==> src/rtl/hazard_scoreboard.sv <==
// ID-stage hazard detector with a per-register pending scoreboard for long-latency ops.
// Optional HAZ_PERF_CNT_EN adds saturating stall/flush cycle counters.
module hazard_scoreboard #(
  parameter int unsigned MAX_LONG_INFLIGHT = 2,
  parameter int unsigned PERF_CNT_W        = 32
) (
  input  logic        clk,
  input  logic        rst_n,
  input  logic        id_valid,
  input  logic [4:0]  id_rs1,
  input  logic [4:0]  id_rs2,
  input  logic        id_uses_rs1,
  input  logic        id_uses_rs2,
  input  logic [4:0]  id_rd,
  input  logic        id_reg_write,
  input  logic        id_is_long,
  input  logic        ex_mem_read,
  input  logic [4:0]  ex_rd,
  input  logic        ex_branch_taken,
  input  logic        long_wb_valid,
  input  logic [4:0]  long_wb_rd,
  output logic        stall_if,
  output logic        stall_id,
  output logic        flush_if_id,
  output logic        bubble_id_ex,
  output logic [31:0] pending_mask,
  output logic [2:0]  long_inflight,
  output logic        sb_err
`ifdef HAZ_PERF_CNT_EN
  ,
  output logic [PERF_CNT_W-1:0] perf_stall_cycles,
  output logic [PERF_CNT_W-1:0] perf_flush_cycles
`endif
);

  if (MAX_LONG_INFLIGHT < 1 || MAX_LONG_INFLIGHT > 7 || PERF_CNT_W < 1) begin : g_bad_param
    $error("hazard_scoreboard: parameter out of range");
  end

  logic        lu_haz, raw_haz, waw_haz, full_haz, haz;
  logic        issue, set_long, set_bit;
  logic [31:0] pending_d;
  logic [2:0]  inflight_d;

  always_comb begin
    lu_haz   = id_valid && ex_mem_read && (ex_rd != 5'd0) &&
               ((id_uses_rs1 && id_rs1 == ex_rd) || (id_uses_rs2 && id_rs2 == ex_rd));
    raw_haz  = id_valid && ((id_uses_rs1 && pending_mask[id_rs1]) ||
                            (id_uses_rs2 && pending_mask[id_rs2]));
    waw_haz  = id_valid && id_reg_write && (id_rd != 5'd0) && pending_mask[id_rd];
    full_haz = id_valid && id_is_long && (long_inflight == 3'(MAX_LONG_INFLIGHT));
    haz      = lu_haz | raw_haz | waw_haz | full_haz;
    issue    = id_valid && !haz && !ex_branch_taken;
    set_long = issue && id_is_long;
    set_bit  = set_long && id_reg_write && (id_rd != 5'd0);
  end

  // Branch flush outranks any stall: the wrong-path ID instruction is simply dropped.
  always_comb begin
    stall_if     = 1'b0;
    stall_id     = 1'b0;
    flush_if_id  = 1'b0;
    bubble_id_ex = 1'b0;
    if (ex_branch_taken) begin
      flush_if_id  = 1'b1;
      bubble_id_ex = 1'b1;
    end else if (haz) begin
      stall_if     = 1'b1;
      stall_id     = 1'b1;
      bubble_id_ex = 1'b1;
    end
  end

  // Clear before set so an issue and writeback to the same rd leaves the bit set.
  always_comb begin
    pending_d = pending_mask;
    if (long_wb_valid) pending_d[long_wb_rd] = 1'b0;
    if (set_bit)       pending_d[id_rd]      = 1'b1;
    pending_d[0] = 1'b0;

    inflight_d = long_inflight;
    if (set_long && !long_wb_valid)
      inflight_d = long_inflight + 3'd1;
    else if (!set_long && long_wb_valid && long_inflight != 3'd0)
      inflight_d = long_inflight - 3'd1;
  end

  // NOTE: state registers use non-blocking assignments so every flop samples
  // pre-edge values regardless of block ordering.
  always_ff @(posedge clk or negedge rst_n) begin
    if (!rst_n) begin
      pending_mask  <= '0;
      long_inflight <= '0;
      sb_err        <= 1'b0;
    end else begin
      pending_mask  <= pending_d;
      long_inflight <= inflight_d;
      if (long_wb_valid && long_inflight == 3'd0) sb_err <= 1'b1;
    end
  end

`ifdef HAZ_PERF_CNT_EN
  always_ff @(posedge clk or negedge rst_n) begin
    if (!rst_n) begin
      perf_stall_cycles <= '0;
      perf_flush_cycles <= '0;
    end else begin
      if (stall_id && perf_stall_cycles != '1)
        perf_stall_cycles <= perf_stall_cycles + 1'b1;
      if (flush_if_id && perf_flush_cycles != '1)
        perf_flush_cycles <= perf_flush_cycles + 1'b1;
    end
  end
`endif

endmodule
==> config.mk <==
export PLATFORM = ihp-sg13g2
export DESIGN_NAME = hazard_scoreboard
export DESIGN_NICKNAME = d
export VERILOG_FILES = /design/src/rtl/hazard_scoreboard.sv
export SDC_FILE = /design/constraint.sdc
export NUM_CORES = 1
export LEC_CHECK = 0
export ABC_AREA = 1
export BUFFER_PORTS_ARGS = -buffer_cell sg13g2_buf_2
export CORE_MARGIN = 35
export CORE_UTILIZATION = 51
export DETAILED_ROUTE_END_ITERATION = 16
export MAX_ROUTING_LAYER = Metal4
export PLACE_DENSITY = 0.9
export SETUP_SLACK_MARGIN = 0.15
export SLEW_MARGIN = 40
export SYNTH_ARGS = -nofsm -noshare
export SYNTH_HDL_FRONTEND = slang
export SYNTH_SLANG_ARGS = --single-unit
==> constraint.sdc <==
create_clock -name clk -period 1.3 [get_ports clk]
set_clock_uncertainty 0.05 [all_clocks]
set_input_delay 0.065 -clock clk [delete_from_list [all_inputs] [get_ports clk]]
set_output_delay 0.065 -clock clk [all_outputs]
set_load 0.01 [all_outputs]
==> ihp-sg13g2_excerpts/config.mk <==
# Excerpt of ihp-sg13g2/config.mk
# A value set with ?= is a default, which the design's own settings replace.
export DONT_USE_CELLS += \
sg13g2_lgcp_1 \
sg13g2_sighold \
sg13g2_slgcp_1 \
sg13g2_dfrbp_2
export IO_PLACER_V ?= Metal2
export IO_PLACER_H ?= Metal3
export CORE_MARGIN ?= 17.5
export PLACE_DENSITY ?= 0.65
export MIN_ROUTING_LAYER    ?= Metal2
export MAX_ROUTING_LAYER    ?= Metal5
==> ihp-sg13g2_excerpts/tech.lef <==
# Excerpt of ihp-sg13g2/lef/sg13g2_tech.lef
LAYER Metal2
  TYPE ROUTING ;
  DIRECTION VERTICAL ;
  PITCH 0.48 ;
  WIDTH 0.20 ;
END Metal2
LAYER Metal3
  TYPE ROUTING ;
  DIRECTION HORIZONTAL ;
  PITCH 0.42 ;
  WIDTH 0.20 ;
END Metal3
LAYER Metal4
  TYPE ROUTING ;
  DIRECTION VERTICAL ;
  PITCH 0.48 ;
  WIDTH 0.20 ;
END Metal4
LAYER Metal5
  TYPE ROUTING ;
  DIRECTION HORIZONTAL ;
  PITCH 0.42 ;
  WIDTH 0.20 ;
END Metal5
# Excerpt of ihp-sg13g2/lef/sg13g2_stdcell.lef
SITE CoreSite
  CLASS CORE ;
  SIZE 0.48 BY 3.78 ;
END CoreSite
==> ihp-sg13g2_excerpts/setRC.tcl <==
# Excerpt of ihp-sg13g2/setRC.tcl
# Resistance in kohm and capacitance in pF, per um of wire. Final timing uses extracted values instead.
set_layer_rc -layer Metal2 -resistance 2.53519E-03 -capacitance 1.69121E-04
set_layer_rc -layer Metal3 -resistance 1.54329E-03 -capacitance 1.82832E-04
set_layer_rc -layer Metal4 -resistance 6.31424E-04 -capacitance 1.66454E-04
set_layer_rc -layer Metal5 -resistance 6.84051E-04 -capacitance 8.57431E-05
set_wire_rc -signal -resistance 2.07259E-03 -capacitance 1.73072E-04
set_wire_rc -clock -resistance 2.48603E-03 -capacitance 1.44812E-04
==> ihp-sg13g2_excerpts/cells.lib <==
/* An excerpt, not the whole library; the values are those that the flow read. Cells: for some kinds
   of gate, the type with the most total area after synthesis of run 1. Some cells of the worst
   setup path after layout of run 1 are included. Some of that path's arcs have their delay table,
   in full. Of an arc's conditions, only those that set its delay on the path are kept. Other cells,
   attributes and tables are omitted. */
/* ihp-sg13g2/lib/sg13g2_stdcell_typ_1p20V_25C.lib */
library (sg13g2_stdcell_typ_1p20V_25C) {
  delay_model : table_lookup;
  capacitive_load_unit (1,pf);
  leakage_power_unit : "1pW";
  time_unit : "1ns";
  voltage_unit : "1V";
  nom_temperature : 25;
  nom_voltage : 1.2;
  operating_conditions (sg13g2_stdcell_typ_1p20V_25C) {
    process : 1;
    temperature : 25;
    voltage : 1.2;
  }
  lu_table_template (TIMING_DELAY_7x7ds1) {
    variable_1 : input_net_transition;
    variable_2 : total_output_net_capacitance;
  }
  cell (sg13g2_dfrbpq_1) {
    area : 48.9888;
    cell_leakage_power : 510.516;
    pin (Q) {
      direction : "output";
      function : "IQ";
    }
    pin (CLK) {
      direction : "input";
      capacitance : 0.00276968;
    }
    pin (D) {
      direction : "input";
      capacitance : 0.00141962;
    }
    pin (RESET_B) {
      direction : "input";
      capacitance : 0.00508666;
    }
    ff (IQ,IQN) {
      clear : "RESET_B'";
      clocked_on : "CLK";
      next_state : "D";
    }
  }
  cell (sg13g2_inv_1) {
    area : 5.4432;
    cell_leakage_power : 63.0032;
    pin (Y) {
      direction : "output";
      function : "!(A)";
    }
    pin (A) {
      direction : "input";
      capacitance : 0.00286745;
    }
  }
  cell (sg13g2_inv_2) {
    area : 7.2576;
    pin (Y) {
      direction : "output";
      function : "!(A)";
      timing () {
        related_pin : "A";
        timing_sense : negative_unate;
        timing_type : combinational;
        cell_rise (TIMING_DELAY_7x7ds1) {
          index_1 ("0.0186, 0.0966, 0.174, 0.3294, 0.6408, 1.263, 2.5074");
          index_2 ("0.001, 0.0468, 0.078, 0.1296, 0.216, 0.36, 0.6");
          values ( \
            "0.0178818, 0.0843021, 0.127549, 0.198992, 0.318416, 0.517816, 0.849262", \
            "0.0336635, 0.126716, 0.171697, 0.243441, 0.362913, 0.562381, 0.893961", \
            "0.0413265, 0.160105, 0.210484, 0.285225, 0.40538, 0.604393, 0.936297", \
            "0.0504743, 0.212087, 0.275556, 0.362528, 0.490817, 0.692684, 1.02415", \
            "0.0607632, 0.287058, 0.372857, 0.486796, 0.641531, 0.862875, 1.20346", \
            "0.0707555, 0.383972, 0.507, 0.661913, 0.86813, 1.14253, 1.5285", \
            "0.0768273, 0.504002, 0.678295, 0.903117, 1.18919, 1.56176, 2.05379" \
          );
        }
      }
    }
    pin (A) {
      direction : "input";
      capacitance : 0.00567488;
    }
  }
  cell (sg13g2_nand2_1) {
    area : 7.2576;
    cell_leakage_power : 81.2456;
    pin (Y) {
      direction : "output";
      function : "!(A*B)";
    }
    pin (A) {
      direction : "input";
      capacitance : 0.00288593;
    }
    pin (B) {
      direction : "input";
      capacitance : 0.00297812;
    }
  }
  cell (sg13g2_nor2_1) {
    area : 7.2576;
    cell_leakage_power : 82.9235;
    pin (Y) {
      direction : "output";
      function : "!(A+B)";
    }
    pin (A) {
      direction : "input";
      capacitance : 0.00304068;
    }
    pin (B) {
      direction : "input";
      capacitance : 0.00291906;
    }
  }
  cell (sg13g2_nor3_1) {
    area : 9.072;
    pin (Y) {
      direction : "output";
      function : "!(A+B+C)";
      timing () {
        related_pin : "C";
        timing_sense : negative_unate;
        timing_type : combinational;
        cell_fall (TIMING_DELAY_7x7ds1) {
          index_1 ("0.0186, 0.0966, 0.174, 0.3294, 0.6408, 1.263, 2.5074");
          index_2 ("0.001, 0.0234, 0.039, 0.0648, 0.108, 0.18, 0.3");
          values ( \
            "0.0238641, 0.073307, 0.106512, 0.161756, 0.253213, 0.406276, 0.661392", \
            "0.0474234, 0.119443, 0.155677, 0.211543, 0.303687, 0.456569, 0.71159", \
            "0.0598103, 0.153787, 0.196343, 0.257812, 0.352501, 0.50582, 0.760773", \
            "0.0751983, 0.2049, 0.259877, 0.334762, 0.441658, 0.601925, 0.857949", \
            "0.0941247, 0.279164, 0.354322, 0.453758, 0.587643, 0.774778, 1.05012", \
            "0.113784, 0.379457, 0.488376, 0.625412, 0.808695, 1.04882, 1.38001", \
            "0.127289, 0.50184, 0.662337, 0.86494, 1.12072, 1.45502, 1.88945" \
          );
        }
      }
    }
    pin (A) {
      direction : "input";
      capacitance : 0.00301098;
    }
    pin (B) {
      direction : "input";
      capacitance : 0.00302226;
    }
    pin (C) {
      direction : "input";
      capacitance : 0.00289876;
    }
  }
  cell (sg13g2_o21ai_1) {
    area : 9.072;
    cell_leakage_power : 126.64;
    pin (Y) {
      direction : "output";
      function : "!((A1+A2)*B1)";
    }
    pin (A1) {
      direction : "input";
      capacitance : 0.00337155;
    }
    pin (A2) {
      direction : "input";
      capacitance : 0.0033406;
    }
    pin (B1) {
      direction : "input";
      capacitance : 0.00320963;
    }
  }
  cell (sg13g2_xor2_1) {
    area : 14.5152;
    pin (X) {
      direction : "output";
      function : "(A^B)";
      timing () {
        related_pin : "B";
        timing_sense : positive_unate;
        timing_type : combinational;
        when : "!A";
        cell_rise (TIMING_DELAY_7x7ds1) {
          index_1 ("0.0186, 0.0966, 0.174, 0.3294, 0.6408, 1.263, 2.5074");
          index_2 ("0.001, 0.0234, 0.039, 0.0648, 0.108, 0.18, 0.3");
          values ( \
            "0.0748588, 0.203347, 0.292217, 0.440351, 0.688996, 1.10486, 1.79748", \
            "0.106176, 0.236836, 0.326459, 0.474968, 0.723575, 1.1395, 1.83238", \
            "0.127468, 0.258204, 0.347816, 0.496313, 0.745252, 1.16054, 1.85355", \
            "0.158904, 0.289961, 0.379787, 0.528071, 0.776976, 1.1926, 1.8856", \
            "0.203132, 0.33678, 0.426962, 0.574869, 0.823816, 1.23898, 1.93141", \
            "0.26273, 0.40308, 0.493507, 0.641577, 0.890709, 1.30495, 1.99694", \
            "0.338786, 0.497061, 0.586137, 0.734581, 0.983348, 1.39776, 2.08997" \
          );
        }
      }
    }
    pin (A) {
      direction : "input";
      capacitance : 0.00574527;
    }
    pin (B) {
      direction : "input";
      capacitance : 0.00513561;
    }
  }
}
# Yosys cells after proc, flatten, opt, wreduce, memory -nomap -nowiden
# Index checks and enable logic that the tools add are counted.
# classes
n_reduce_logical,35
add_sub_neg,2
order_cmp,6
n_eq_ne,3
mux,18
n_bitwise,6
# op_table
op,count
2-to-1 mux 32 bit,2
AND 32 bit,1
inverter 32 bit,1
bitwise OR 32 bit,1
logical AND 1 bit,24
"less-than comparator 5 x 6 -> 1 bit, second input constant",4
binary-select mux 1 bit (select 5 bit),3
demux 1 bit (select 5 bit),2
== test 5 bit,2
">= comparator 5 x 1 -> 1 bit, second input constant",2
nonzero test 5 bit,2
2-to-1 mux 1 bit,9
2-to-1 mux 3 bit,2
zero test 1 bit,4
"adder 3 x 1 -> 3 bit, second input constant",1
"== test 3 x 2 -> 1 bit, second input constant",1
zero test 3 bit,1
bitwise OR 1 bit,3
nonzero test 3 bit,1
"subtractor 3 x 1 -> 3 bit, second input constant",1
logical OR 1 bit,2
nonzero test 2 bit,1
# word_totals
output_inout_bits,40
inputBits,35
register_bits,35
wordCells,73

# Longest topological paths before layout
# Gate-level depths: netlist of run 1.
# logic_depth
depth_word,17
depth_mapped,20
ltp_nobuf,19

# Least setup slack after synthesis of run 1
# Ideal clock, no wire load.
# synth_timing
path_type,reg-to-reg
startpoint,register pending_mask[7]
endpoint,register pending_mask[4]
path_buffers,2
required_time_ps,1123
setup_time_ps,127
path_slack_ps,-61
period_less_slack_ps,1361
path_stages_with_launch,18
t_arrival_ps,1184
cell_sequence,dfrbpq_1 > inv_1 > nor2_2 > nor2_2 > nand2_2 > nand2_2 > nand2_1 > nor2_2 > nand2_1 > nand2_1 > nand2_2 > nor2_2 > nand2_2 > a21oi_2 > nand3_1 > buf_4 > buf_8 > o21ai_1
# synth_via
elab_chain_cells,15
elab_cells_between_ends,21
classes_between,mux: 7; bitwise: 3; reduce/logical: 11
# synth_lines
item,line,source
from (decl),26,"output logic [31:0] pending_mask,"
from (signal assigned),96,pending_mask <= pending_d;
"binary-select mux 1 bit (select 5 bit), on equally long branches","48, 49",
"2-to-1 mux 1 bit, on equally long branches","48, 49",
"logical AND 1 bit, on equally long branches","48, 49",
logical OR 1 bit,48,raw_haz = id_valid && ((id_uses_rs1 && pending_mask[id_rs1]) ||
logical AND 1 bit,48,
bitwise OR 1 bit,52,haz = lu_haz | raw_haz | waw_haz | full_haz;
bitwise OR 1 bit (*) (2 in a row),52,
zero test 1 bit (*),53,issue = id_valid && !haz && !ex_branch_taken;
logical AND 1 bit (*) (2 in a row),53,
logical AND 1 bit (*),54,set_long = issue && id_is_long;
logical AND 1 bit (*) (2 in a row),55,set_bit = set_long && id_reg_write && (id_rd != 5'd0);
2-to-1 mux 32 bit (*),78,if (set_bit) pending_d[id_rd] = 1'b1;
net pending_d[4],42,logic [31:0] pending_d;
# Mark *: on every way through the listed nets, which the timed path passes. The rest lies on a longest branch. The select of a mux whose other input is x is not followed.
# A chain may end at the register's enable or synchronous reset.

# Worst setup path after layout of run 1
# layout_timing
startpoint,register pending_mask[24]
endpoint,register long_inflight[0]
# layout_via
elab_chain_cells,16
elab_cells_between_ends,24
classes_between,mux: 7; bitwise: 3; reduce/logical: 14
# layout_lines
item,line,source
"binary-select mux 1 bit (select 5 bit), on equally long branches","48, 49",
"2-to-1 mux 1 bit, on equally long branches","48, 49",
"logical AND 1 bit, on equally long branches","48, 49",
logical OR 1 bit,48,
logical AND 1 bit,48,
bitwise OR 1 bit,52,
bitwise OR 1 bit (*) (2 in a row),52,
zero test 1 bit (*),53,
logical AND 1 bit (*) (2 in a row),53,
logical AND 1 bit (*),54,
zero test 1 bit,84,else if (!set_long && long_wb_valid && long_inflight != 3'd0)
logical AND 1 bit (2 in a row),84,
nonzero test 2 bit (no source line),n/a,
to (signal assigned),97,long_inflight <= inflight_d;
to (decl),27,"output logic [2:0] long_inflight,"
# Every way passes the cells marked *; elsewhere a longest branch is shown, timed or not. The select of a mux whose other input is x is not followed.

# Cells and area after synthesis of run 1, for the excerpt's cell types
# synth_cells_by_type
lib_cell,count,area_um2
dfrbpq_1,35,1714.6
nand2_1,107,776.6
o21ai_1,75,680.4
inv_1,49,266.7
nor2_1,35,254.0
nor3_1,15,136.1
xor2_1,7,101.6
inv_2,3,21.8
other types (18),149,1527.7
total,475,5479.5

# Worst setup path after layout of run 1, arc by arc
# Extracted parasitics: loads include the wires, and delays are computed at the effective capacitance, not at the whole load.
# layout_launch
path_type,reg-to-reg
launch_clk_at_ns,0.2199
# layout_arcs
lib_cell,pins,edge_in_out,input_wire_delay_ns,input_slew_ns,fanout,load_pF,arc_delay_ns,out_arrival_ns
dfrbpq_2,CLK -> Q,rise -> fall,0.0000,0.0391,2,0.0196,0.2018,0.4217
inv_2,A -> Y,fall -> rise,0.0005,0.0428,2,0.0178,0.0500,0.4722
nor3_1,C -> Y,rise -> fall,0.0004,0.0461,1,0.0095,0.0540,0.5266
nor2_2,A -> Y,fall -> rise,0.0001,0.0514,1,0.0142,0.0903,0.6170
nand2_2,A -> Y,rise -> fall,0.0003,0.0764,1,0.0125,0.0722,0.6895
nand2_2,A -> Y,fall -> rise,0.0003,0.0563,1,0.0074,0.0402,0.7300
nand2_2,A -> Y,rise -> fall,0.0001,0.0398,1,0.0080,0.0498,0.7798
nor2_2,B -> Y,fall -> rise,0.0001,0.0386,1,0.0072,0.0563,0.8362
nand2_2,A -> Y,rise -> fall,0.0001,0.0495,1,0.0086,0.0542,0.8904
nand2_2,A -> Y,fall -> rise,0.0001,0.0418,1,0.0080,0.0372,0.9278
nand2_2,A -> Y,rise -> fall,0.0001,0.0436,1,0.0073,0.0493,0.9771
nor2_2,A -> Y,fall -> rise,0.0000,0.0459,1,0.0072,0.0669,1.0440
nand2_2,B -> Y,rise -> fall,0.0000,0.0485,2,0.0177,0.0807,1.1248
a21oi_2,A1 -> Y,fall -> rise,0.0002,0.0706,2,0.0080,0.0805,1.2055
buf_2,A -> X,rise -> rise,0.0000,0.0633,3,0.0188,0.1049,1.3105
nand3_1,A -> Y,rise -> fall,0.0002,0.0495,2,0.0154,0.1444,1.4551
nand2_2,B -> Y,fall -> rise,0.0002,0.1484,2,0.0154,0.0884,1.5437
xor2_1,B -> X,rise -> rise,0.0001,0.0648,1,0.0044,0.1132,1.6570
# layout_capture
t_arrival_ns,1.6570
required_time_ns,1.3482
path_slack_ns,-0.3087

==> key figures, run 1 <==
STA
  • Slew HR: 0.8829
  • Worst Tran Pin Value: a little under 0.3 ns
  • Hold Vio Cnt, Final: 0
  • Period utilization: 1.237
  • Fmax: ~620 MHz
  • Tmin final: 1.609 ns
  • Final hold slack: 0.02062 ns
  • Worst setup margin: -0.3087 ns
  • Max-fanout violation count: 0
  • RSZ-0062 raised after global routing: true
  • Final max-slew violation count: 0
  • Final setup viols: 37

Pwr
  • Power, Total: between 0.003 and 0.004 W
  • Leak: 224.5 nW
  • Pwr Density: roughly 420 nW/um^2
  • VDD IR max: between 9 and 10 mV

Synthesis
  • XOR/XNOR Fraction of Synth Area: 0.02384
  • Register bit total from synthesis: 35
  • Post-synthesis compound-gate area fraction: 0.1583
  • Synth top area cells: dfrbpq_1, nand2_1, o21ai_1
  • Net count of the mapped netlist: 510
  • Largest family of logic cells by synthesized area: simple AND/OR/NAND/NOR gates
  • Syn_area_per_cell: around 12 um^2
  • Yosys cell types: 26
  • Area share of the largest cell type after synthesis: 0.3129
  • Yosys top cell by area: dfrbpq_1
  • Mux contribution to synthesized area: 0
  • Simple-gate area share of the yosys netlist: 0.3894
  • Register area share after synthesis: 0.3129
  • YS warnings: 1
  • Syn Std Cell Area: 5479 um^2
  • Synth Instances: between 400 and 500

Routing
  • DRT iter0 DRCs: 519
  • Vias: approximately 4,500
  • Drt drc: 0
  • Metal2 WL: approximately 9.4 mm
  • Drt total wl: just over 20 mm
  • DRT antenna net count: 0
  • Metal4 routed WL: roughly 2.8 mm
  • First-pass detailed-route iteration total: 4
  • Metal3 wire length: between 8 and 9 mm
  • Wire per inst: roughly 30 um
  • Vias per std cell: 6.570

Cells and area
  • N_diodes: 0
  • Register area: about 1800 um^2
  • Layout Utilization: 0.7440
  • Post-route insts no fill: roughly 690
  • Nets: between 700 and 800
  • P&R area growth vs syn: 37.72%
  • Area of the multi-input gates: 3270 um^2
  • Fraction of layout cells with a size suffix above 1: 0.3444
  • Fillers: 439

Worst setup path
  • WP data arrival: roughly 1.7 ns
  • Crit-path leading delay family: simple AND/OR/NAND/NOR gates
  • Critical path cell sequence: inv_2 > nor3_1 > nor2_2 > nand2_2 > nand2_2 > nand2_2 > nor2_2 > nand2_2 > nand2_2 > nand2_2 > nor2_2 > nand2_2 > a21oi_2 > buf_2 > nand3_1 > nand2_2 > xor2_1
  • Kind of critical path: reg -> reg
  • Worst stage delay on the critical path: around 0.20 ns
  • Slowest CP cell: dfrbpq_2
  • CP startpoint kind: flop
  • Critical Path Most Common Cell: nand2_2
  • Critical path data required time: around 1.4 ns
  • Critical Path Sink Type: flop
  • Worst Path Max Fanout: 3
  • Worst Path Buf+Inv: 2

Placement
  • Hpwl dp: around 14 mm
  • Number of port buffers: 73
  • Pre-CTS setup slack: -0.2987 ns
  • DP Cell Count: approximately 660
  • Final GP Congestion: around 0.67

GRT
  • First-pass GRT wire length: ~29 mm
  • Initial antenna violation count: 0
  • Number of global-route vias before repair: 4,132
  • Grt total ovfl: 0
  • GRT Resource Usage Total: 0.1150
  • Largest net degree at the start of global routing: 9

Floorplan
  • Num ports: 75
  • Die height: around 170 um
  • Die ar.: around 30,000 um^2
  • Die width: 173.7 um
  • Row cnt: 26
  • Core area: a little over 10,000 um^2
  • Tapcells: 0
  • Initial Util: 0.5403

CTS
  • Hold buffer count at CTS: 0
  • Worst-path clk slew: 0.04 ns
  • CTS buffer count: 9
  • Sink Count: 35
  • CTS tree: built
  • Clock latency on the worst-skew pair: approximately 0.23 ns
  • Clk buf depth: 2
  • H-tree levels: 3
  • Clock root buffer: buf_4

Run status
  • Outcome: finished with violations
  • Failing checks: setup timing

Flow run
  • Maxcap violations: 0

Hold path
  • Hold Crit Class: in -> async
state kept, by name, indices dropped and copies added, names as in the netlist:
name,cells
long_inflight,3
pending_mask,31
sb_err,1
worst reg2reg max path, stage delays in order (launching register included):
cell,delay (ns)
dfrbpq_2,0.20
inv_2,0.05
nor3_1,0.05
nor2_2,0.09
nand2_2,0.07
nand2_2,0.04
nand2_2,0.05
nor2_2,0.06
nand2_2,0.05
nand2_2,0.04
nand2_2,0.05
nor2_2,0.07
nand2_2,0.08
a21oi_2,0.08
buf_2,0.10
nand3_1,0.14
nand2_2,0.09
xor2_1,0.11
layout make-up:
class	count	area share
Multi-Input combinational cell	361	0.4333
Timing Repair Buffer	223	0.2582
Sequential cell	35	0.2340
Inverter	55	0.05073
Clock buffer	11	0.01924
Clock inverter	5	0.003607
Tie cell	1	0.0009618
metal layers:
| layer | global-route usage | part of all wire | vias up |
|---|---|---|---|
| Metal4 | 0.01687 | 0.14 | 0 |
| Metal3 | 0.1192 | 0.40 | 439 |
| Metal2 | 0.2079 | 0.46 | 2105 |
| Metal5 | - | 0 | - |
| Metal1 | - | - | 1996 |
cell usage after synthesis:
| library cell | instances |
|---|---|
| o21ai_1 | 75 |
| nor2b_1 | 4 |
| tielo | 1 |
| nand2_2 | 9 |
| nand4_1 | 1 |
| a21oi_1 | 19 |
| nor3_1 | 15 |
| buf_4 | 4 |
| a21oi_2 | 1 |
| nor2_1 | 35 |
| xor2_1 | 7 |
| inv_1 | 49 |
| nand2b_1 | 5 |
| nand2_1 | 107 |
| buf_8 | 6 |
| inv_2 | 3 |
| dfrbpq_1 | 35 |
| nor4_1 | 1 |
| xnor2_1 | 2 |
| buf_1 | 7 |
| buf_2 | 6 |
| inv_4 | 3 |
| nand3b_1 | 1 |
| nand3_1 | 60 |
| nor2b_2 | 1 |
| nor2_2 | 18 |
logic make-up (layout without fill, tap and decap cells):
kind of cell           count (synthesis)  in the layout
AO/OA/AOI/OAI                         95             95
flip-flops                            35             35
AND/OR/NAND/NOR                      257            257
other                                  1              1
XOR/XNOR                               9              9
buffers and inverters                 78            294
through the flow:
stage	instance area [um^2]	TNS (ns)
2_1_floorplan	5577	-1.316
3_3_place_gp	7009	-5.903
3_5_place_dp	7009	-8.188
4_1_cts	7493	-6.259
5_1_grt	7546	-12.28
6_report	7546	-9.417
layout by cell type (no fill, tap or decap):
master and count:
buf_1 121, buf_2 93, nand2_1 85, o21ai_1 75
nand3_1 60, nor2_2 32, nand2_2 31, inv_1 30
dfrbpq_2 28, inv_2 22, nor2_1 21, a21oi_1 19
nor3_1 15, buf_4 11, buf_8 9, inv_4 8
xor2_1 7, dfrbpq_1 7, nand2b_1 5, nor2b_2 3
nor2b_1 2, xnor2_1 2, nor4_1 1, nand3b_1 1
a21oi_2 1, nand4_1 1, tielo 1
worst paths after layout:
| kind | to | cells past startpoint | slack, ns | startpoint |
|---|---|---|---|---|
| worst max-delay path | long_inflight[0] | 17 | -0.31 | pending_mask[24] |
| worst min-delay path | pending_mask[14] | 1 | 0.02 | rst_n |
| worst max register to register | long_inflight[0] | 17 | -0.31 | pending_mask[24] |
| worst min register to register | sb_err | 1 | 0.26 | sb_err |
| max in group asynchronous | pending_mask[11] | 2 | 0.84 | rst_n |
| min in group clk | sb_err | 3 | 0.04 | long_wb_valid |
where the power goes:
part / internal, W / switching, W / total (W)
Sequential: 0.00163 / 0.0000639 / 0.00169
Clock: 0.000283 / 0.000278 / 0.000561
Combinational: 0.000361 / 0.000550 / 0.000911
Total: 0.00227 / 0.000892 / 0.00317
timing repair:
action | 4_1_cts | 5_1_grt
endpoints found under the setup margin | 37 | 37
pin swaps | 26 | 1
resized for setup | 58 | 16
setup buffers | 16 | 1
(Power assumes the default switching activity.)
==> run 2: changes to the inputs <==
--- a/config.mk
+++ b/config.mk
@@ -8,10 +8,11 @@
 export ABC_AREA = 1
 export BUFFER_PORTS_ARGS = -buffer_cell sg13g2_buf_2
 export CORE_MARGIN = 35
-export CORE_UTILIZATION = 51
+export CORE_UTILIZATION = 57
 export DETAILED_ROUTE_END_ITERATION = 16
+export GPL_ROUTABILITY_DRIVEN = 0
 export MAX_ROUTING_LAYER = Metal4
-export PLACE_DENSITY = 0.9
+export PLACE_DENSITY = 0.95
 export SETUP_SLACK_MARGIN = 0.15
 export SLEW_MARGIN = 40
 export SYNTH_ARGS = -nofsm -noshare
==> constraint.sdc (replaced) <==
create_clock -name clk -period 1.7 [get_ports clk]
set_clock_uncertainty 0.05 [all_clocks]
set_input_delay 0.085 -clock clk [delete_from_list [all_inputs] [get_ports clk]]
set_output_delay 0.085 -clock clk [all_outputs]
set_load 0.01 [all_outputs]
==> run 2 against run 1 <==
Effect of this change:
- the run still ends with setup timing unresolved
- clock power fell by 26%
- power fell by 28%
- worst hold slack improved by 0.0071 ns
- flip-flop and latch count did not move
- sequential power fell by 22%
- clock-buffer cell count fell by 2
- critical path depth did not move
- maximum frequency fell by 5.6%
==> key figures, run 2 (synthesized netlist as in run 1, its figures left out) <==
Pwr
  • Clock group share of total power: 0.182 (+0.005)
  • Power, Total: 0.002284 W (-28%)
  • Sequential share of power: 0.575 (+0.040)
  • Logic pwr share: 0.243 (-0.045)
  • Pwr Density: 339.0 nW/um^2 (-19%)
  • Sw Ratio: 0.2711 (-0.01064)
  • Leak: 209.8 nW (-6.6%)
  • VDD IR max: 4.715 mV (-51%)
  • Pint: 0.001665 W (-27%)
  • NetSw: 0.0006193 W (-31%)

Cells and area
  • Nets: 630 (-13%)
  • N_diodes: 0 (unchanged)
  • Post-route cell area: 6739 um^2 (-11%)
  • Reg with most FFs: pending_mask
  • Fillers: 408 (-7.1%)
  • Commonest non-fill, non-tap cell in the layout: nand2_1
  • Commonest cells after routing, fill and taps aside: nand2_1, buf_2, o21ai_1, nand3_1, buf_1
  • Top Registers: pending_mask (31), long_inflight (3), sb_err (1)
  • Max reg flops: 31 (unchanged)
  • Fraction of layout cells with a size suffix above 1: 0.3395 (-0.004963)
  • P&R area growth vs syn: 22.98%
  • Layout Utilization: 0.7282 (-0.01577)

Floorplan
  • Die width: 168.0 um (-3.2%)
  • Initial Util: 0.5922 (+0.05191)
  • Die height: 168.0 um (-3.2%)
  • Die ar.: 28,240 um^2 (-6.4%)
  • Tapcells: 0 (unchanged)
  • Row cnt: 25 (-3.8%)
  • Num ports: 75 (unchanged)
  • Core area: 9253 um^2 (-8.8%)

STA
  • Final max-slew violation count: 0 (unchanged)
  • RSZ-0062 raised after global routing: true
  • Tmin final: 1.705 ns (+0.09583 ns)
  • Worst setup margin: -0.004563 ns (+0.3042 ns)
  • Hold Vio Cnt, Final: 0 (unchanged)
  • Worst Tran Pin Value: 0.4868 ns (+0.1933 ns)
  • Slew HR: 0.8059 (-0.07708)
  • Max-fanout violation count: 0 (unchanged)
  • Fmax: 586.7 MHz (-5.6%)
  • Final setup viols: 1 (-97%)
  • Period utilization: 1.003 (-0.2348)

Routing
  • First-pass detailed-route iteration total: 5 (+1)
  • Vias per std cell: 6.741 (+2.6%)
  • Drt total wl: 17.41 mm (-15%)
  • Metal4 routed WL: 1.892 mm (-34%)
  • Wire per inst: 29.11 um (-1.9%)
  • Metal3 wire length: 7.424 mm (-10%)
  • DRT antenna net count: 0 (unchanged)
  • Vias: 4,031 (-11%)
  • Metal2 WL: 8.088 mm (-14%)
  • DRT iter0 DRCs: 413 (-20%)
  • Drt drc: 0 (unchanged)

Worst setup path
  • Critical path data required time: 1.73 ns (+0.38 ns)
  • Worst Path Buf+Inv: 3 (+1)
  • Critical Path Sink Type: flop
  • Worst stage delay on the critical path: 0.20 ns (about the same)
  • Critical Path Most Common Cell: nand2_2
  • Kind of critical path: reg -> reg
  • Slowest CP cell: dfrbpq_2
  • WP data arrival: 1.74 ns (+0.08 ns)
  • Critical path cell sequence: inv_2 > nor2_1 > nor2_1 > nand2_1 > nand2_1 > nand2_2 > nor2_2 > nand2_2 > nand2_2 > nand2_2 > nor2_2 > nand2_2 > a21oi_2 > nand3_1 > buf_8 > buf_4 > o21ai_1
  • CP startpoint kind: flop
  • Crit-path leading delay family: simple AND/OR/NAND/NOR gates
  • Worst Path Max Fanout: 7 (+4)

Placement
  • Hpwl dp: 12.75 mm (-11%)
  • Number of port buffers: 73 (unchanged)
  • Placed cell area: 6069 um^2 (-13%)

GRT
  • Initial antenna violation count: 0 (unchanged)
  • GRT Resource Usage Total: 0.1002 (-0.01479)
  • Largest net degree at the start of global routing: 9 (unchanged)
  • First-pass GRT wire length: 23.52 mm (-19%)
  • Number of global-route vias before repair: 3,423 (-17%)
  • Grt total ovfl: 0 (unchanged)

CTS
  • H-tree levels: 3 (unchanged)
  • Sink Count: 35 (unchanged)
  • Clk buf depth: 2 (unchanged)
  • CTS buffer count: 9 (unchanged)
  • Clock root buffer: buf_4
  • Clock latency on the worst-skew pair: 0.23 ns (about the same)
  • Worst-path clk slew: 0.05 ns (about the same)
  • CTS tree: built

Flow run
  • Maxcap violations: 0 (unchanged)

Run status
  • Outcome: finished with violations
  • Failing checks: setup timing

Hold path
  • Hold Crit Class: in -> async
## run 2: cell types whose count changed in the layout (fill, tap and decap cells not counted), moves of 4 or more
| cell | previous run | this run |
|---|---|---|
| inv_2 | 22 | 18 |
| nand2_1 | 85 | 92 |
| buf_8 | 9 | 3 |
| nor2_1 | 21 | 28 |
| buf_1 | 121 | 48 |
| nor2_2 | 32 | 25 |
| buf_2 | 93 | 78 |
| nand2_2 | 31 | 24 |
## run 2: path summary, 6_finish.rpt
kind	startpoint	end	slack, ns	cells past startpoint
worst max-delay path	pending_mask[29]	pending_mask[24]	-0.005	17
worst min-delay path	rst_n	pending_mask[16]	0.03	1
worst max register to register	pending_mask[29]	pending_mask[24]	-0.005	17
worst min register to register	sb_err	sb_err	0.24	1
max in group asynchronous	rst_n	pending_mask[6]	1.10	3
min in group clk	long_wb_valid	sb_err	0.03	3
## run 2: final cells by class
cell class | instances | area, um^2 | share of cell area
Clock buffer | 9 | 130.6 | 0.01939
Clock inverter | 5 | 27.22 | 0.004039
Inverter | 55 | 386.5 | 0.05735
Multi-Input combinational cell | 361 | 3217 | 0.4774
Sequential cell | 35 | 1769 | 0.2625
Tie cell | 1 | 7.258 | 0.001077
Timing Repair Buffer | 132 | 1201 | 0.1782
## run 2: stage by stage
stage / cells / setup slack (ns) / hold slack (ns) / TNS [ns]
final: 598 / -0.004563 / 0.02770 / -0.004563
after CTS: 571 / 0.1501 / 0.02400 / 0
after global placement: 555 / 0.1211 / 0.2243 / 0
after global routing: 598 / -0.03438 / 0.008652 / -0.08261
after detailed placement: 555 / 0.04825 / 0.2272 / 0
after floorplan: 475 / 0.3340 / 0.1320 / 0
## run 2: power by group through the flow
stage          Sequential [W]  Clock, W  Combinational, W
2_1_floorplan         0.00131         0          0.000279
3_3_place_gp          0.00131         0          0.000475
3_5_place_dp          0.00131         0          0.000494
4_1_cts               0.00130  0.000401          0.000501
5_1_grt               0.00132  0.000456          0.000607
6_report              0.00131  0.000417          0.000555
## run 2: timing repair
action                     CTS  global route
setup endpoints to repair   33            37
hold buffers                 0             0
pin swaps                    2            11
resized for setup           22            74
setup buffers                2            27
## run 2: layer usage
| metal | vias up | GRT usage | part of all wire |
|---|---|---|---|
| Metal5 | - | - | 0 |
| Metal4 | 0 | 0.002937 | 0.11 |
| Metal3 | 363 | 0.1144 | 0.43 |
| Metal2 | 1860 | 0.1798 | 0.46 |
| Metal1 | 1808 | - | - |
==> run 3: changes to the inputs <==
--- a/config.mk
+++ b/config.mk
@@ -8,7 +8,8 @@
 export ABC_AREA = 1
 export BUFFER_PORTS_ARGS = -buffer_cell sg13g2_buf_2
 export CORE_MARGIN = 35
-export CORE_UTILIZATION = 57
+export CORE_UTILIZATION = 58
+export CTS_BUF_LIST = sg13g2_buf_8
 export DETAILED_ROUTE_END_ITERATION = 16
 export GPL_ROUTABILITY_DRIVEN = 0
 export MAX_ROUTING_LAYER = Metal4
==> run 3 against run 2 <==
Effect of this change:
- the run still ends with setup timing unresolved
- non-clock buffer count up 1
- combinational power increased by 5.2%
- routed wire length is 10% higher
- via count increased by 4.0%
- die area is 1.0% lower
- maximum frequency down 1.2%
- core utilization is 4.1 points higher
- critical endpoint is now pending_mask[23]
==> key figures, run 3 (synthesized netlist as in run 1, its figures left out) <==
Run status
  • Outcome: finished with violations
  • Failing checks: setup timing

Pwr
  • Logic pwr share: 0.229 (-0.014)
  • Sequential share of power: 0.514 (-0.061)
  • Power, Total: 0.002554 W (+12%)
  • Pwr Density: 377.3 nW/um^2 (+11%)
  • NetSw: 0.0006902 W (+11%)
  • Pint: 0.001864 W (+12%)
  • Leak: 179.7 nW (-14%)
  • Clock group share of total power: 0.257 (+0.075)
  • VDD IR max: 10.88 mV (+130%)
  • Sw Ratio: 0.2702 (-0.0008853)

Worst setup path
  • Kind of critical path: reg -> reg
  • Critical path data required time: 1.67 ns (-0.06 ns)
  • CP startpoint kind: flop
  • Worst Path Max Fanout: 7 (unchanged)
  • Critical Path Most Common Cell: nand2_2
  • WP data arrival: 1.70 ns (-0.04 ns)
  • Crit-path leading delay family: simple AND/OR/NAND/NOR gates
  • Setup slack, reg-to-reg: -0.02 ns (-0.02 ns)
  • Worst Path Buf+Inv: 3 (unchanged)
  • Slowest CP cell: dfrbpq_2
  • Worst stage delay on the critical path: 0.19 ns (about the same)
  • Critical path cell sequence: inv_2 > nor2_1 > nor2_1 > nand2_1 > nand2_1 > nand2_2 > nor2_2 > nand2_2 > nand2_2 > nand2_2 > nor2_2 > nand2_2 > a21oi_2 > nand3_1 > buf_4 > buf_4 > o21ai_1
  • Critical Path Sink Type: flop

CTS
  • H-tree levels: 3 (unchanged)
  • Clk buf depth: 2 (unchanged)
  • CTS buffer count: 9 (unchanged)
  • Sink Count: 35 (unchanged)
  • Hold buffer count at CTS: 0 (unchanged)
  • Clock latency on the worst-skew pair: 0.17 ns (-0.06 ns)
  • CTS tree: built
  • Clock root buffer: buf_8
  • Worst-path clk slew: 0.03 ns (-0.02 ns)

GRT
  • Number of global-route vias before repair: 3,494 (+2.1%)
  • GRT Resource Usage Total: 0.1043 (+0.004103)
  • Largest net degree at the start of global routing: 9 (unchanged)
  • Initial antenna violation count: 0 (unchanged)
  • First-pass GRT wire length: 24.24 mm (+3.0%)
  • Grt total ovfl: 0 (unchanged)

Flow run
  • Maxcap violations: 0 (unchanged)

STA
  • Worst Tran Pin Value: 0.5154 ns (+0.02862 ns)
  • Final setup viols: 1 (unchanged)
  • Worst setup margin: -0.02499 ns (-0.02043 ns)
  • Hold Vio Cnt, Final: 0 (unchanged)
  • RSZ-0062 raised after global routing: true
  • Final max-slew violation count: 0 (unchanged)
  • Period utilization: 1.015 (+0.01202)
  • Fmax: 579.7 MHz (-1.2%)
  • Max-fanout violation count: 0 (unchanged)
  • Slew HR: 0.7944 (-0.01142)
  • Final TNS setup: -0.02499 ns (-0.02043 ns)
  • Tmin final: 1.725 ns (+0.02043 ns)

Cells and area
  • Register area: 1764 um^2 (-0.31%)
  • Fillers: 371 (-9.1%)
  • N_diodes: 0 (unchanged)
  • Post-route cell area: 6770 um^2 (+0.46%)
  • Fraction of layout cells with a size suffix above 1: 0.3272 (-0.01225)
  • Max reg flops: 31 (unchanged)
  • Top Registers: pending_mask (31), long_inflight (3), sb_err (1)
  • Reg with most FFs: pending_mask
  • Commonest non-fill, non-tap cell in the layout: nand2_1
  • Commonest cells after routing, fill and taps aside: nand2_1, buf_2, o21ai_1, nand3_1, buf_1
  • Layout Utilization: 0.7696 (+0.04136)
  • Area of the multi-input gates: 3201 um^2 (-0.51%)
  • Nets: 631 (+0.16%)
  • P&R area growth vs syn: 23.54%

Routing
  • Vias per std cell: 7.002 (+3.9%)
  • Drt total wl: 19.22 mm (+10%)
  • Wire per inst: 32.09 um (+10%)
  • Vias: 4,194 (+4.0%)
  • Drt drc: 0 (unchanged)
  • DRT antenna net count: 0 (unchanged)
  • First-pass detailed-route iteration total: 5 (unchanged)
  • DRT iter0 DRCs: 487 (+18%)

Placement
  • Placed cell area: 6104 um^2 (+0.57%)
  • Number of port buffers: 73 (unchanged)
  • Hpwl dp: 13.21 mm (+3.6%)

Floorplan
  • Num ports: 75 (unchanged)
  • Core area: 8796 um^2 (-4.9%)
  • Tapcells: 0 (unchanged)
  • Die width: 167.2 um (-0.51%)
  • Die ar.: 27,950 um^2 (-1.0%)
  • Die height: 167.2 um (-0.51%)
  • Initial Util: 0.6229 (+0.03078)
  • Row cnt: 24 (-4.0%)

Hold path
  • Hold Crit Class: in -> reg
## run 3: cell count changes in the layout (fill, tap and decap cells not counted), moves of 2 or more
cell	delta
buf_4	-6
buf_8	+8
dfrbpq_1	+3
dfrbpq_2	-3
nand2_1	+6
nand2_2	-6
nor2_1	+2
nor2_2	-2
nor2b_1	-2
nor2b_2	+2
## run 3: layer usage
| metal | vias to the layer above | global-route usage | routed length (um) |
|---|---|---|---|
| Metal5 | - | - | 0 |
| Metal4 | 0 | 0.002636 | 2973 |
| Metal3 | 476 | 0.1154 | 8025 |
| Metal2 | 1908 | 0.1922 | 8219 |
| Metal1 | 1810 | - | - |
## run 3: final cells by class
cell class              instances  area share
multi-input cells             361      0.4728
flip-flops and latches         35      0.2605
repair buffers                133      0.1739
inverters                      55     0.05629
clock buffers                   9     0.03136
clock inverters                 5    0.004020
tie cells                       1    0.001072
## run 3: worst register-to-register path, delay by kind of cell (launching register included)
family / cells / stage delay [ns]
AO/OA/AOI/OAI: 2 / 0.22
buffers and inverters: 3 / 0.29
flip-flops: 1 / 0.19
AND/OR/NAND/NOR: 12 / 0.83
## run 3: metrics by stage
step	setup slack [ns]	hold slack, ns	cells
after CTS	0.1542	0.1044	574
final	-0.02499	0.1027	599
after global routing	-0.1050	0.1283	599
after floorplan	0.3340	0.1320	475
after global placement	0.09302	0.2267	559
after detailed placement	0.004588	0.2306	559
## run 3: worst paths after layout
kind	start	to	depth (start not counted)
setup / recovery	pending_mask[14]	pending_mask[23]	17
hold / removal	long_wb_valid	sb_err	3
setup reg to reg	pending_mask[14]	pending_mask[23]	17
hold reg to reg	sb_err	sb_err	1
max in group asynchronous	rst_n	pending_mask[23]	3
min in group asynchronous	rst_n	pending_mask[31]	1
## run 3: what timing repair did
item / 4_1_cts / 5_1_grt
resized for setup: 16 / 68
endpoints found under the hold margin: 0 / 0
setup buffers: 1 / 25
setup endpoints to repair: 32 / 37
pin swaps: 1 / 18
## run 3: power by group through the flow
stage / Sequential [W] / Clock [W] / Combinational (W)
floorplan: 0.00131 / 0 / 0.000279
global placement: 0.00130 / 0 / 0.000484
detailed placement: 0.00131 / 0 / 0.000503
CTS: 0.00130 / 0.000635 / 0.000510
global route: 0.00132 / 0.000685 / 0.000626
finish: 0.00131 / 0.000656 / 0.000584
